--- src/rtl/instr_encoder_loader.sv ---
// instr_encoder_loader: packs decoded RV32I field bundles into 32-bit
// instruction words and writes them to consecutive instruction-memory
// addresses. Handshake in cycle N produces the memory write in cycle N+1.
module instr_encoder_loader #(
    parameter int ADDR_W = 8
) (
    input  logic              i_clk,
    input  logic              i_rst_n,
    input  logic              i_start,
    input  logic              i_in_valid,
    output logic              o_in_ready,
    input  logic [6:0]        i_in_opcode,
    input  logic [4:0]        i_in_rd,
    input  logic [2:0]        i_in_funct3,
    input  logic [4:0]        i_in_rs1,
    input  logic [4:0]        i_in_rs2,
    input  logic [6:0]        i_in_funct7,
    input  logic [31:0]       i_in_imm,
    input  logic              i_in_last,
    output logic              o_mem_we,
    output logic [ADDR_W-1:0] o_mem_addr,
    output logic [31:0]       o_mem_wdata,
    output logic              o_busy,
    output logic              o_done,
    output logic              o_err,
    output logic [ADDR_W:0]   o_count
);

    typedef enum logic [2:0] {
        S_IDLE  = 3'd0,
        S_LOAD  = 3'd1,
        S_WRITE = 3'd2,
        S_DONE  = 3'd3,
        S_ERR   = 3'd4
    } state_t;

    localparam logic [6:0] OP_R      = 7'b0110011;
    localparam logic [6:0] OP_I_ALU  = 7'b0010011;
    localparam logic [6:0] OP_I_LD   = 7'b0000011;
    localparam logic [6:0] OP_I_JALR = 7'b1100111;
    localparam logic [6:0] OP_I_SYS  = 7'b1110011;
    localparam logic [6:0] OP_S      = 7'b0100011;
    localparam logic [6:0] OP_B      = 7'b1100011;
    localparam logic [6:0] OP_U_LUI  = 7'b0110111;
    localparam logic [6:0] OP_U_AUI  = 7'b0010111;
    localparam logic [6:0] OP_J      = 7'b1101111;

    state_t              r_state;
    logic [ADDR_W-1:0]   r_ptr;
    logic [ADDR_W:0]     r_count;
    logic [31:0]         r_word;
    logic                r_last;

    logic [31:0]         w_word;
    logic                w_legal;

    // Format-dependent packing of the incoming bundle; flags unknown opcodes
    // and odd branch/jump offsets as illegal.
    always_comb begin
        w_word  = 32'h0;
        w_legal = 1'b1;
        unique case (i_in_opcode)
            OP_R:
                w_word = {i_in_funct7, i_in_rs2, i_in_rs1, i_in_funct3, i_in_rd, i_in_opcode};
            OP_I_ALU, OP_I_LD, OP_I_JALR, OP_I_SYS:
                w_word = {i_in_imm[11:0], i_in_rs1, i_in_funct3, i_in_rd, i_in_opcode};
            OP_S:
                w_word = {i_in_imm[11:5], i_in_rs2, i_in_rs1, i_in_funct3,
                          i_in_imm[4:0], i_in_opcode};
            OP_B: begin
                w_word  = {i_in_imm[12], i_in_imm[10:5], i_in_rs2, i_in_rs1, i_in_funct3,
                           i_in_imm[4:1], i_in_imm[11], i_in_opcode};
                w_legal = ~i_in_imm[0];
            end
            OP_U_LUI, OP_U_AUI:
                w_word = {i_in_imm[31:12], i_in_rd, i_in_opcode};
            OP_J: begin
                w_word  = {i_in_imm[20], i_in_imm[10:1], i_in_imm[11], i_in_imm[19:12],
                           i_in_rd, i_in_opcode};
                w_legal = ~i_in_imm[0];
            end
            default: w_legal = 1'b0;
        endcase
    end

    // Control FSM: start overrides everything, including a pending write.
    always_ff @(posedge i_clk or negedge i_rst_n) begin
        if (!i_rst_n) begin
            r_state <= S_IDLE;
            r_ptr   <= '0;
            r_count <= '0;
            r_word  <= 32'h0;
            r_last  <= 1'b0;
        end else if (i_start) begin
            r_state <= S_LOAD;
            r_ptr   <= '0;
            r_count <= '0;
        end else begin
            unique case (r_state)
                S_LOAD: begin
                    if (i_in_valid) begin
                        if (w_legal) begin
                            r_word  <= w_word;
                            r_last  <= i_in_last;
                            r_state <= S_WRITE;
                        end else begin
                            r_state <= S_ERR;
                        end
                    end
                end
                S_WRITE: begin
                    r_ptr   <= r_ptr + 1'b1;
                    r_count <= r_count + 1'b1;
                    // Top address is still written before flagging overflow.
                    if (r_last)
                        r_state <= S_DONE;
                    else if (r_ptr == {ADDR_W{1'b1}})
                        r_state <= S_ERR;
                    else
                        r_state <= S_LOAD;
                end
                default: r_state <= r_state;
            endcase
        end
    end

    assign o_in_ready  = (r_state == S_LOAD);
    assign o_mem_we    = (r_state == S_WRITE) && !i_start;
    assign o_mem_addr  = r_ptr;
    assign o_mem_wdata = r_word;
    assign o_busy      = (r_state == S_LOAD) || (r_state == S_WRITE);
    assign o_done      = (r_state == S_DONE);
    assign o_err       = (r_state == S_ERR);
    assign o_count     = r_count;

endmodule
--- config.mk ---
export PLATFORM = asap7
export DESIGN_NAME = instr_encoder_loader
export DESIGN_NICKNAME = d
export VERILOG_FILES = /design/src/rtl/instr_encoder_loader.sv
export SDC_FILE = /design/constraint.sdc
export NUM_CORES = 1
export LEC_CHECK = 0
export BUFFER_PORTS_ARGS = -buffer_cell BUFx2_ASAP7_75t_R
export CORE_ASPECT_RATIO = 1.5
export CORE_UTILIZATION = 30
export CORNER = BC
export CTS_BUF_LIST = BUFx4_ASAP7_75t_R BUFx8_ASAP7_75t_R BUFx16f_ASAP7_75t_R
export CTS_CLUSTER_SIZE = 14
export DETAILED_ROUTE_END_ITERATION = 10
export PLACE_DENSITY_LB_ADDON = 0.25
export RECOVER_POWER = 100
export SLEW_MARGIN = 25
export SYNTH_ARGS = -nofsm -noshare
export SYNTH_HDL_FRONTEND = slang
export SYNTH_SLANG_ARGS = --single-unit
--- constraint.sdc ---
# times in ps, capacitances in fF
create_clock -name i_clk -period 530 [get_ports i_clk]
set_clock_uncertainty 20 [all_clocks]
set_input_delay 26.5 -clock i_clk [delete_from_list [all_inputs] [get_ports i_clk]]
set_output_delay 26.5 -clock i_clk [all_outputs]
set_load 2 [all_outputs]
--- asap7_excerpts/config.mk ---
# Some lines of asap7/config.mk
# A value set with ?= is a default, which the design's own settings replace.
export DONT_USE_CELLS          = *x1p*_ASAP7* *xp*_ASAP7*
export DONT_USE_CELLS          += SDF* ICG*
export IO_PLACER_H             ?= M4
export IO_PLACER_V             ?= M5
export MIN_ROUTING_LAYER       ?= M2
export MIN_CLK_ROUTING_LAYER   ?= M4
export MAX_ROUTING_LAYER       ?= M7
--- asap7_excerpts/tech.lef ---
# Some lines of asap7/lef/asap7_tech_1x_201209.lef
LAYER M2
  TYPE ROUTING ;
  DIRECTION HORIZONTAL ;
  WIDTH 0.018 ;
  PITCH 0.045 0.036 ;
END M2
LAYER M3
  TYPE ROUTING ;
  DIRECTION VERTICAL ;
  PITCH 0.036 ;
  WIDTH 0.018 ;
END M3
LAYER M4
  TYPE ROUTING ;
  DIRECTION HORIZONTAL ;
  PITCH 0.048 ;
  WIDTH 0.024 ;
END M4
LAYER M5
  TYPE ROUTING ;
  DIRECTION VERTICAL ;
  PITCH 0.048 ;
  WIDTH 0.024 ;
END M5
LAYER M6
  TYPE ROUTING ;
  DIRECTION HORIZONTAL ;
  PITCH 0.064 ;
  WIDTH 0.032 ;
END M6
LAYER M7
  TYPE ROUTING ;
  DIRECTION VERTICAL ;
  PITCH 0.064 ;
  WIDTH 0.032 ;
  TYPE ROUTING ;
  DIRECTION VERTICAL ;
END M7
# Some lines of asap7/lef/asap7sc7p5t_28_R_1x_220121a.lef
SITE asap7sc7p5t
  CLASS CORE ;
  SIZE 0.054 BY 0.270 ;
END asap7sc7p5t
--- asap7_excerpts/setRC.tcl ---
# Some lines of asap7/setRC.tcl
# kohm/um and fF/um, for estimates until the routed wires are extracted.
set_layer_rc -layer M2 -resistance 4.62311E-02 -capacitance 1.84542E-01
set_layer_rc -layer M3 -resistance 3.63251E-02 -capacitance 1.53955E-01
set_layer_rc -layer M4 -resistance 2.03083E-02 -capacitance 1.89434E-01
set_layer_rc -layer M5 -resistance 1.93005E-02 -capacitance 1.71593E-01
set_layer_rc -layer M6 -resistance 1.18619E-02 -capacitance 1.76146E-01
set_layer_rc -layer M7 -resistance 1.25311E-02 -capacitance 1.47030E-01
set_wire_rc -signal -resistance 3.23151E-02 -capacitance 1.73323E-01
set_wire_rc -clock -resistance 5.13971E-02 -capacitance 1.44549E-01
--- asap7_excerpts/cells.lib ---
/* An excerpt, not the whole library; the values are those that the flow read. It holds, for a
   selection of cell families, the type with the most instances after synthesis. It also covers part
   of the worst setup path after synthesis. Delay tables are given for some arcs of that path, cut
   to the rows and columns near its slews and loads. The other tables are samples, cut to their
   first index points. All files have the units and conditions of the first. Other cells, attributes
   and tables are omitted. */
/* asap7/lib/NLDM/asap7sc7p5t_INVBUF_RVT_FF_nldm_220122.lib.gz */
library (asap7sc7p5t_INVBUF_RVT_FF_nldm_211120) {
  delay_model : table_lookup;
  capacitive_load_unit (1,ff);
  leakage_power_unit : "1pW";
  time_unit : "1ps";
  voltage_unit : "1V";
  input_threshold_pct_fall : 50;
  input_threshold_pct_rise : 50;
  nom_temperature : 0;
  nom_voltage : 0.77;
  output_threshold_pct_fall : 50;
  output_threshold_pct_rise : 50;
  slew_lower_threshold_pct_fall : 10;
  slew_lower_threshold_pct_rise : 10;
  slew_upper_threshold_pct_fall : 90;
  slew_upper_threshold_pct_rise : 90;
  operating_conditions (PVT_0P77V_0C) {
    process : 1;
    temperature : 0;
    voltage : 0.77;
  }
  cell (INVx1_ASAP7_75t_R) {
    area : 0.04374;
    leakage_power () {
      value : 32.6162;
    }
    pin (Y) {
      direction : output;
      function : "!A";
    }
    pin (A) {
      direction : input;
      capacitance : 0.683716;
      rise_capacitance : 0.683678;
      fall_capacitance : 0.683716;
    }
  }
}
/* asap7/lib/NLDM/asap7sc7p5t_OA_RVT_FF_nldm_211120.lib.gz */
library (asap7sc7p5t_OA_RVT_FF_nldm_211120) {
  power_lut_template (power_template_7x7_x1) {
    variable_1 : input_transition_time;
    variable_2 : total_output_net_capacitance;
  }
  cell (OA21x2_ASAP7_75t_R) {
    area : 0.10206;
    leakage_power () {
      value : 118.393;
    }
    pin (Y) {
      direction : output;
      function : "(A1 * B) + (A2 * B)";
      internal_power () {
        related_pin : "B";
        when : "(!A1 * A2)";
        rise_power (power_template_7x7_x1) {
          index_1 ("5, 10");
          index_2 ("1.44, 2.88, 5.76");
          values ( \
            "0.2211, 0.231332, 0.242734", \
            "0.215092, 0.224645, 0.236653" \
          );
        }
      }
    }
    pin (A1) {
      direction : input;
      capacitance : 0.618357;
      rise_capacitance : 0.61012;
      fall_capacitance : 0.618357;
    }
    pin (A2) {
      direction : input;
      capacitance : 0.64849;
      rise_capacitance : 0.64849;
      fall_capacitance : 0.648421;
    }
    pin (B) {
      direction : input;
      capacitance : 0.636321;
      rise_capacitance : 0.636321;
      fall_capacitance : 0.629252;
    }
  }
}
/* asap7/lib/NLDM/asap7sc7p5t_SIMPLE_RVT_FF_nldm_211120.lib.gz */
library (asap7sc7p5t_SIMPLE_RVT_FF_nldm_250407) {
  lu_table_template (delay_template_7x7) {
    variable_1 : input_net_transition;
    variable_2 : total_output_net_capacitance;
  }
  cell (AND2x2_ASAP7_75t_R) {
    area : 0.08748;
    pin (Y) {
      direction : output;
      function : "(A * B)";
      timing () {
        related_pin : "B";
        timing_sense : positive_unate;
        timing_type : combinational;
        cell_rise (delay_template_7x7) {
          index_1 ("5, 10");
          index_2 ("1.44, 2.88");
          values ( \
            "14.5526, 17.064", \
            "16.0074, 18.5079" \
          );
        }
      }
    }
    pin (A) {
      direction : input;
      capacitance : 0.565527;
      rise_capacitance : 0.565527;
      fall_capacitance : 0.554236;
    }
    pin (B) {
      direction : input;
      capacitance : 0.577011;
      rise_capacitance : 0.576139;
      fall_capacitance : 0.577011;
    }
  }
  cell (NAND2x1_ASAP7_75t_R) {
    area : 0.08748;
    pin (Y) {
      direction : output;
      function : "(!A) + (!B)";
      timing () {
        related_pin : "B";
        timing_sense : negative_unate;
        timing_type : combinational;
        cell_fall (delay_template_7x7) {
          index_1 ("20, 40, 80");
          index_2 ("1.44, 2.88");
          values ( \
            "9.95867, 13.8238", \
            "12.2779, 17.3905", \
            "14.7092, 21.5665" \
          );
        }
      }
    }
    pin (A) {
      direction : input;
      capacitance : 1.07898;
      rise_capacitance : 1.07898;
      fall_capacitance : 1.04531;
    }
    pin (B) {
      direction : input;
      capacitance : 1.08055;
      rise_capacitance : 1.07894;
      fall_capacitance : 1.08055;
    }
  }
  cell (OR3x1_ASAP7_75t_R) {
    area : 0.08748;
    pin (Y) {
      direction : output;
      function : "(A) + (B) + (C)";
      timing () {
        related_pin : "C";
        timing_sense : positive_unate;
        timing_type : combinational;
        cell_fall (delay_template_7x7) {
          index_1 ("20, 40");
          index_2 ("1.44, 2.88");
          values ( \
            "24.8895, 29.1497", \
            "27.5249, 31.9081" \
          );
        }
      }
    }
    pin (A) {
      direction : input;
      capacitance : 0.653695;
      rise_capacitance : 0.653695;
      fall_capacitance : 0.652467;
    }
    pin (B) {
      direction : input;
      capacitance : 0.613187;
      rise_capacitance : 0.60146;
      fall_capacitance : 0.613187;
    }
    pin (C) {
      direction : input;
      capacitance : 0.646268;
      rise_capacitance : 0.633163;
      fall_capacitance : 0.646268;
    }
  }
  cell (OR4x1_ASAP7_75t_R) {
    area : 0.10206;
    pin (Y) {
      direction : output;
      function : "(A) + (B) + (C) + (D)";
      timing () {
        related_pin : "D";
        timing_sense : positive_unate;
        timing_type : combinational;
        cell_fall (delay_template_7x7) {
          index_1 ("10, 20, 40");
          index_2 ("1.44, 2.88, 5.76");
          values ( \
            "29.148, 33.85, 41.7729", \
            "30.6621, 35.3639, 43.2724", \
            "33.0999, 37.8695, 45.8455" \
          );
        }
      }
    }
    pin (A) {
      direction : input;
      capacitance : 0.65693;
      rise_capacitance : 0.65693;
      fall_capacitance : 0.65538;
    }
    pin (B) {
      direction : input;
      capacitance : 0.613645;
      rise_capacitance : 0.602144;
      fall_capacitance : 0.613645;
    }
    pin (C) {
      direction : input;
      capacitance : 0.612334;
      rise_capacitance : 0.599666;
      fall_capacitance : 0.612334;
    }
    pin (D) {
      direction : input;
      capacitance : 0.630443;
      rise_capacitance : 0.61667;
      fall_capacitance : 0.630443;
    }
  }
  cell (OR5x1_ASAP7_75t_R) {
    area : 0.11664;
    pin (Y) {
      direction : output;
      function : "(A) + (B) + (C) + (D) + (E)";
      timing () {
        related_pin : "E";
        timing_sense : positive_unate;
        timing_type : combinational;
        cell_fall (delay_template_7x7) {
          index_1 ("10, 20, 40");
          index_2 ("2.88, 5.76, 11.52");
          values ( \
            "40.6736, 49.1681, 63.9006", \
            "42.1233, 50.6051, 65.3382", \
            "44.5211, 53.0345, 67.7755" \
          );
        }
      }
    }
    pin (A) {
      direction : input;
      capacitance : 0.56734;
      rise_capacitance : 0.56734;
      fall_capacitance : 0.565436;
    }
    pin (B) {
      direction : input;
      capacitance : 0.522478;
      rise_capacitance : 0.511084;
      fall_capacitance : 0.522478;
    }
    pin (C) {
      direction : input;
      capacitance : 0.520474;
      rise_capacitance : 0.508527;
      fall_capacitance : 0.520474;
    }
    pin (D) {
      direction : input;
      capacitance : 0.52088;
      rise_capacitance : 0.508005;
      fall_capacitance : 0.52088;
    }
    pin (E) {
      direction : input;
      capacitance : 0.561649;
      rise_capacitance : 0.547954;
      fall_capacitance : 0.561649;
    }
  }
  cell (XNOR2x2_ASAP7_75t_R) {
    area : 0.16038;
    pin (Y) {
      direction : output;
      function : "(A * B) + (!A * !B)";
      timing () {
        related_pin : "B";
        timing_sense : non_unate;
        timing_type : combinational;
        cell_rise (delay_template_7x7) {
          index_1 ("10, 20");
          index_2 ("1.44, 2.88, 5.76");
          values ( \
            "21.748, 24.0141, 28.081", \
            "24.3823, 26.647, 30.717" \
          );
        }
      }
    }
    pin (A) {
      direction : input;
      capacitance : 1.08224;
      rise_capacitance : 1.07583;
      fall_capacitance : 1.08224;
    }
    pin (B) {
      direction : input;
      capacitance : 1.01434;
      rise_capacitance : 1.01434;
      fall_capacitance : 0.918217;
    }
  }
}
/* asap7/lib/NLDM/asap7sc7p5t_SEQ_RVT_FF_nldm_220123.lib */
library (asap7sc7p5t_SEQ_RVT_FF_nldm_220123) {
  lu_table_template (delay_template_7x7) {
    variable_1 : input_net_transition;
    variable_2 : total_output_net_capacitance;
  }
  power_lut_template (passive_power_template_7x1) {
    variable_1 : input_transition_time;
  }
  cell (DFFASRHQNx1_ASAP7_75t_R) {
    area : 0.37908;
    leakage_power () {
      value : 190.671;
    }
    pin (QN) {
      direction : output;
      function : "IQN";
      timing () {
        related_pin : "CLK";
        timing_sense : non_unate;
        timing_type : rising_edge;
        cell_rise (delay_template_7x7) {
          index_1 ("5, 10, 20");
          index_2 ("2.88, 5.76");
          values ( \
            "46.3054, 55.9834", \
            "47.8334, 57.5094", \
            "50.5411, 60.2201" \
          );
        }
      }
    }
    pin (CLK) {
      direction : input;
      capacitance : 0.503152;
      rise_capacitance : 0.503152;
      fall_capacitance : 0.502958;
      internal_power () {
        when : "(!D * !RESETN * !SETN * !QN)";
        rise_power (passive_power_template_7x1) {
          index_1 ("5, 10, 20");
          values ( \
            "0.3345, 0.32966, 0.324972" \
          );
        }
      }
    }
    pin (D) {
      direction : input;
      capacitance : 0.623429;
      rise_capacitance : 0.623429;
      fall_capacitance : 0.620511;
    }
    pin (RESETN) {
      direction : input;
      capacitance : 0.802909;
      rise_capacitance : 0.802909;
      fall_capacitance : 0.800303;
    }
    pin (SETN) {
      direction : input;
      capacitance : 1.16446;
      rise_capacitance : 1.16211;
      fall_capacitance : 1.16446;
    }
    ff (IQN,IQNN) {
      clear : "!SETN";
      clocked_on : "CLK";
      next_state : "!D";
      preset : "!RESETN";
    }
  }
}
# Use of the excerpt's cells after synthesis

Instances and area:

| library cell                  | count | area of all instances (µm²) |
|---|---|---|
| INVx1                         | 59    | 2.581 |
| DFFASRHQNx1                   | 52    | 19.712 |
| OA21x2                        | 29    | 2.960 |
| NAND2x1                       | 17    | 1.487 |
| AND2x2                        | 16    | 1.400 |
| OR3x1                         | 14    | 1.225 |
| XNOR2x2                       | 6     | 0.962 |
| OR4x1                         | 4     | 0.408 |
| OR5x1                         | 1     | 0.117 |
| types not in the excerpt (25) | 109   | 12.743 |
| total                         | 307   | 43.594 |

# Worst setup path after synthesis, arc by arc

OpenSTA, ideal clock, no wires.

Path type: reg2reg
Launch clock arrival: 0.0 ps

Arcs:

| library cell | timing arc | edges      | slew at the input (ps) | output load (fF) | arc delay (ps) | output arrival (ps) |
|---|---|---|---|---|---|---|
| DFFASRHQNx1  | CLK->QN    | rise->rise | 0.0                    | 4.88             | 51.5           | 51.5 |
| NAND2x1      | B->Y       | rise->fall | 38.8                   | 2.47             | 15.7           | 67.2 |
| OR5x1        | E->Y       | fall->fall | 20.8                   | 3.88             | 45.2           | 112.4 |
| OR4x1        | D->Y       | fall->fall | 27.5                   | 3.24             | 37.3           | 149.7 |
| OR3x1        | C->Y       | fall->fall | 22.7                   | 1.55             | 25.6           | 175.3 |
| XNOR2x2      | B->Y       | fall->rise | 12.9                   | 0.58             | 21.2           | 196.4 |
| AND2x2       | B->Y       | rise->rise | 6.6                    | 0.62             | 13.6           | 210.0 |

Data arrival time: 210.0 ps
Data required time: 495.4 ps
Setup slack: 285.3 ps

==> impl_results.md <==
- Outcome: finished, violations left
- Failing checks: negative hold slack
- Worst setup SP type: flip-flop
- Vias per inst: between 5 and 6
- Root buffer cell: BUFx4
- Worst reg-to-reg setup slack: around 240 ps
- Count leader, synth: INVx1
- R2R cell count: 6
- I/O Pins: 123
- Layout Cells excl Fill: 650
- Dpl hpwl: between 800 and 900 um
- TritonCTS buffer count: 5
- Clk Latency, worst-skew pair: 44 ps
- Fin. max-slew vios: 0
- # diodes: 0
- Area share of the largest cell type after synthesis: roughly 45%
- DR WL M4: 93 um
- Critical R2R Launch: r_state[0]
- Vias in the first global route: approximately 3800
- Final setup viols: 0
- Grt ovf: 0
- 1st-iter DRT viols: roughly 100
- Gr usage total: approximately 7%
- Placer Congestion: around 0.52
- WP data arrival: approximately 300 ps
- CTS tree: done
- DRC: 0
- Initial Util: between 30 and 40%
- Placed Area: 56.6 um^2
- CP Class: flip-flop to flip-flop
- Clock transition at the registers of the reported paths: between 20 and 25 ps
- Final worst path period need: ~290 ps
- Layout Utilization: between 40% and 50%
- Seq cells post-synth: 52
- RSZ-0062 raised after global routing: no
- Critical path startpoint: r_state[0]
- Fin Setup TNS: 0 ps
- Fmax: between 3 and 4 GHz
- Yosys warnings: 1
- Slew of the pin with the lowest slew margin: 207 ps
- Post-synthesis to final-layout area growth: 42.8%
- WL per Instance: approximately 1.8 um
- Detailed Route WL: between 1 and 1.5 mm
- Slew headroom: between 30% and 40%
- Core footprint: between 100 and 150 um^2
- Peak supply drop: between 0.001 and 0.0015 V
- Max cap viols: 0
- Largest net degree at the start of global routing: 53
- FFs w/ async S/R, synth: 100%
- First-pass GRT wire length: about 1.8 mm
- Row cnt: 54
- Post-Layout Inst Area: just over 60 um^2
- Sequential area share after synthesis: between 40% and 50%
- Clk sinks: 52
- Synth area leader: DFFASRHQNx1
- Top FF cell, synth: DFFASRHQNx1
- Leak pwr: roughly 32 nW
- Clock Path Buffers: 2
- Endpoints failing hold: 2
- PostCTS Resize Cnt: 0
- ANT nets after route: 0
- Cells after DPL: 575
- Crit path max fanout: 25
- Fraction of layout cells with a size suffix above 1: a little over 50%
- Hold-fix buffers, CTS: 67
- FF-to-FF End: o_mem_wdata[14]
- Area contributors post-synth: DFFASRHQNx1 45%, OA21x2 6.8%, INVx1 5.9%, AO221x1 4.7%, AND3x1 4.4%
- Hold slack: -4.11 ps
- Post-synth cell types: 34
- Synth Instances: about 310
- Fin crit share: 53.9%
- Avg Cell Area, Syn: 0.142 um^2
- Synthesized area: roughly 44 um^2
- Power per Cell Area: around 5600 mW/mm^2
- H-tree depth: 2
- Die W: approximately 12 um
- Port buffer count: between 100 and 150
- Setup repair bufs after CTS: 0
- M2 wire length: around 370 um
- Die Height: roughly 17 um
- DRT Pass-1 Iters: 4
- Die area: between 150 and 200 um^2
- CP Capture Type: flip-flop
- WL M3: 605 um
- Vias: 3847
- Layout Nets: 611
- Req. time, crit path: roughly 540 ps
- Commonest cells in the netlist: 59 x INVx1, 52 x DFFASRHQNx1, 29 x OA21x2, 22 x AND3x1, 17 x NAND2x1
- Worst min path class: input port to async pin
[power by group]
part           switching [mW]  total [mW]  internal (mW)
Sequential            0.00940       0.144          0.135
Clock                  0.0448      0.0727         0.0279
Combinational          0.0605       0.129         0.0680
[cells in the final DEF, fill, tap and decap left out, types with 2 or more instances in the layout]
cell type      n
AND2x2        16
AND3x1        22
AND4x1         5
AO21x1        12
AO221x1       14
AO222x2       11
AO32x1         4
BUFx2        190
BUFx4          6
DFFASRHQNx1   52
INVx1         59
NAND2x1       17
NOR2x1         2
OA21x2        29
OAI21x1        5
OR2x2          9
OR3x1         14
OR4x1          4
TIEHIx1       52
XNOR2x2        6
[routing by layer]
metal / vias to the layer above / track usage [%] / part of all wire (%)
M4: 88 / 2.28 / 8.1
M5: 0 / 3.29 / 7.0
M2: 2062 / 13.7 / 32
M3: 217 / 15.7 / 52
M6: 0 / 0 / 0
M1: 1480 / - / -
M7: - / 0 / 0
[final cells by class]
type | instances | area (um^2)
clock buffers | 6 | 0.612
clock inverters | 1 | 0.0583
fillers | 797 | 80.2
inverters | 59 | 2.58
multi-input cells | 182 | 20.0
flip-flops and latches | 52 | 19.7
well taps | 108 | 3.15
tie cells | 52 | 2.27
repair buffers | 190 | 13.9
[logic make-up after synthesis]
| logic type | after synthesis | share of synthesized area (%) |
|---|---|---|
| other | 1 | 0.100 |
| AND/OR/NAND/NOR | 95 | 20.8 |
| flip-flops | 52 | 45.2 |
| AO/OA/AOI/OAI | 80 | 22.5 |
| buffers and inverters | 72 | 8.76 |
| XOR/XNOR | 7 | 2.58 |
[sequential cells by signal (all words and copies together) (netlist names)]
register and flops:
o_count 9, o_mem_addr 8, o_mem_wdata 31, r_last 1, r_state 3
[worst max-delay path, cell delays in order (launching register included)]
cell         delay, ps
DFFASRHQNx1         52
INVx1               19
AND3x1              27
NAND2x1             15
AOI211x1            87
OA21x2              34
BUFx2               14
[per-stage QoR]
step	power, mW	setup slack [ps]
floorplan	0.216	285
global placement	0.262	221
detailed placement	0.262	217
CTS	0.348	246
global route	0.359	235
finish	0.346	244
[worst max path at each step]
stage,slack [ps],to
2_1_floorplan,285,o_count[8]
3_3_place_gp,221,o_mem_wdata[3]
3_5_place_dp,217,o_mem_wdata[3]
4_1_cts,246,o_mem_wdata[17]
5_1_grt,235,o_mem_wdata[13]
6_report,244,o_mem_wdata[14]
Note: power is estimated with default switching activity, not from simulation.
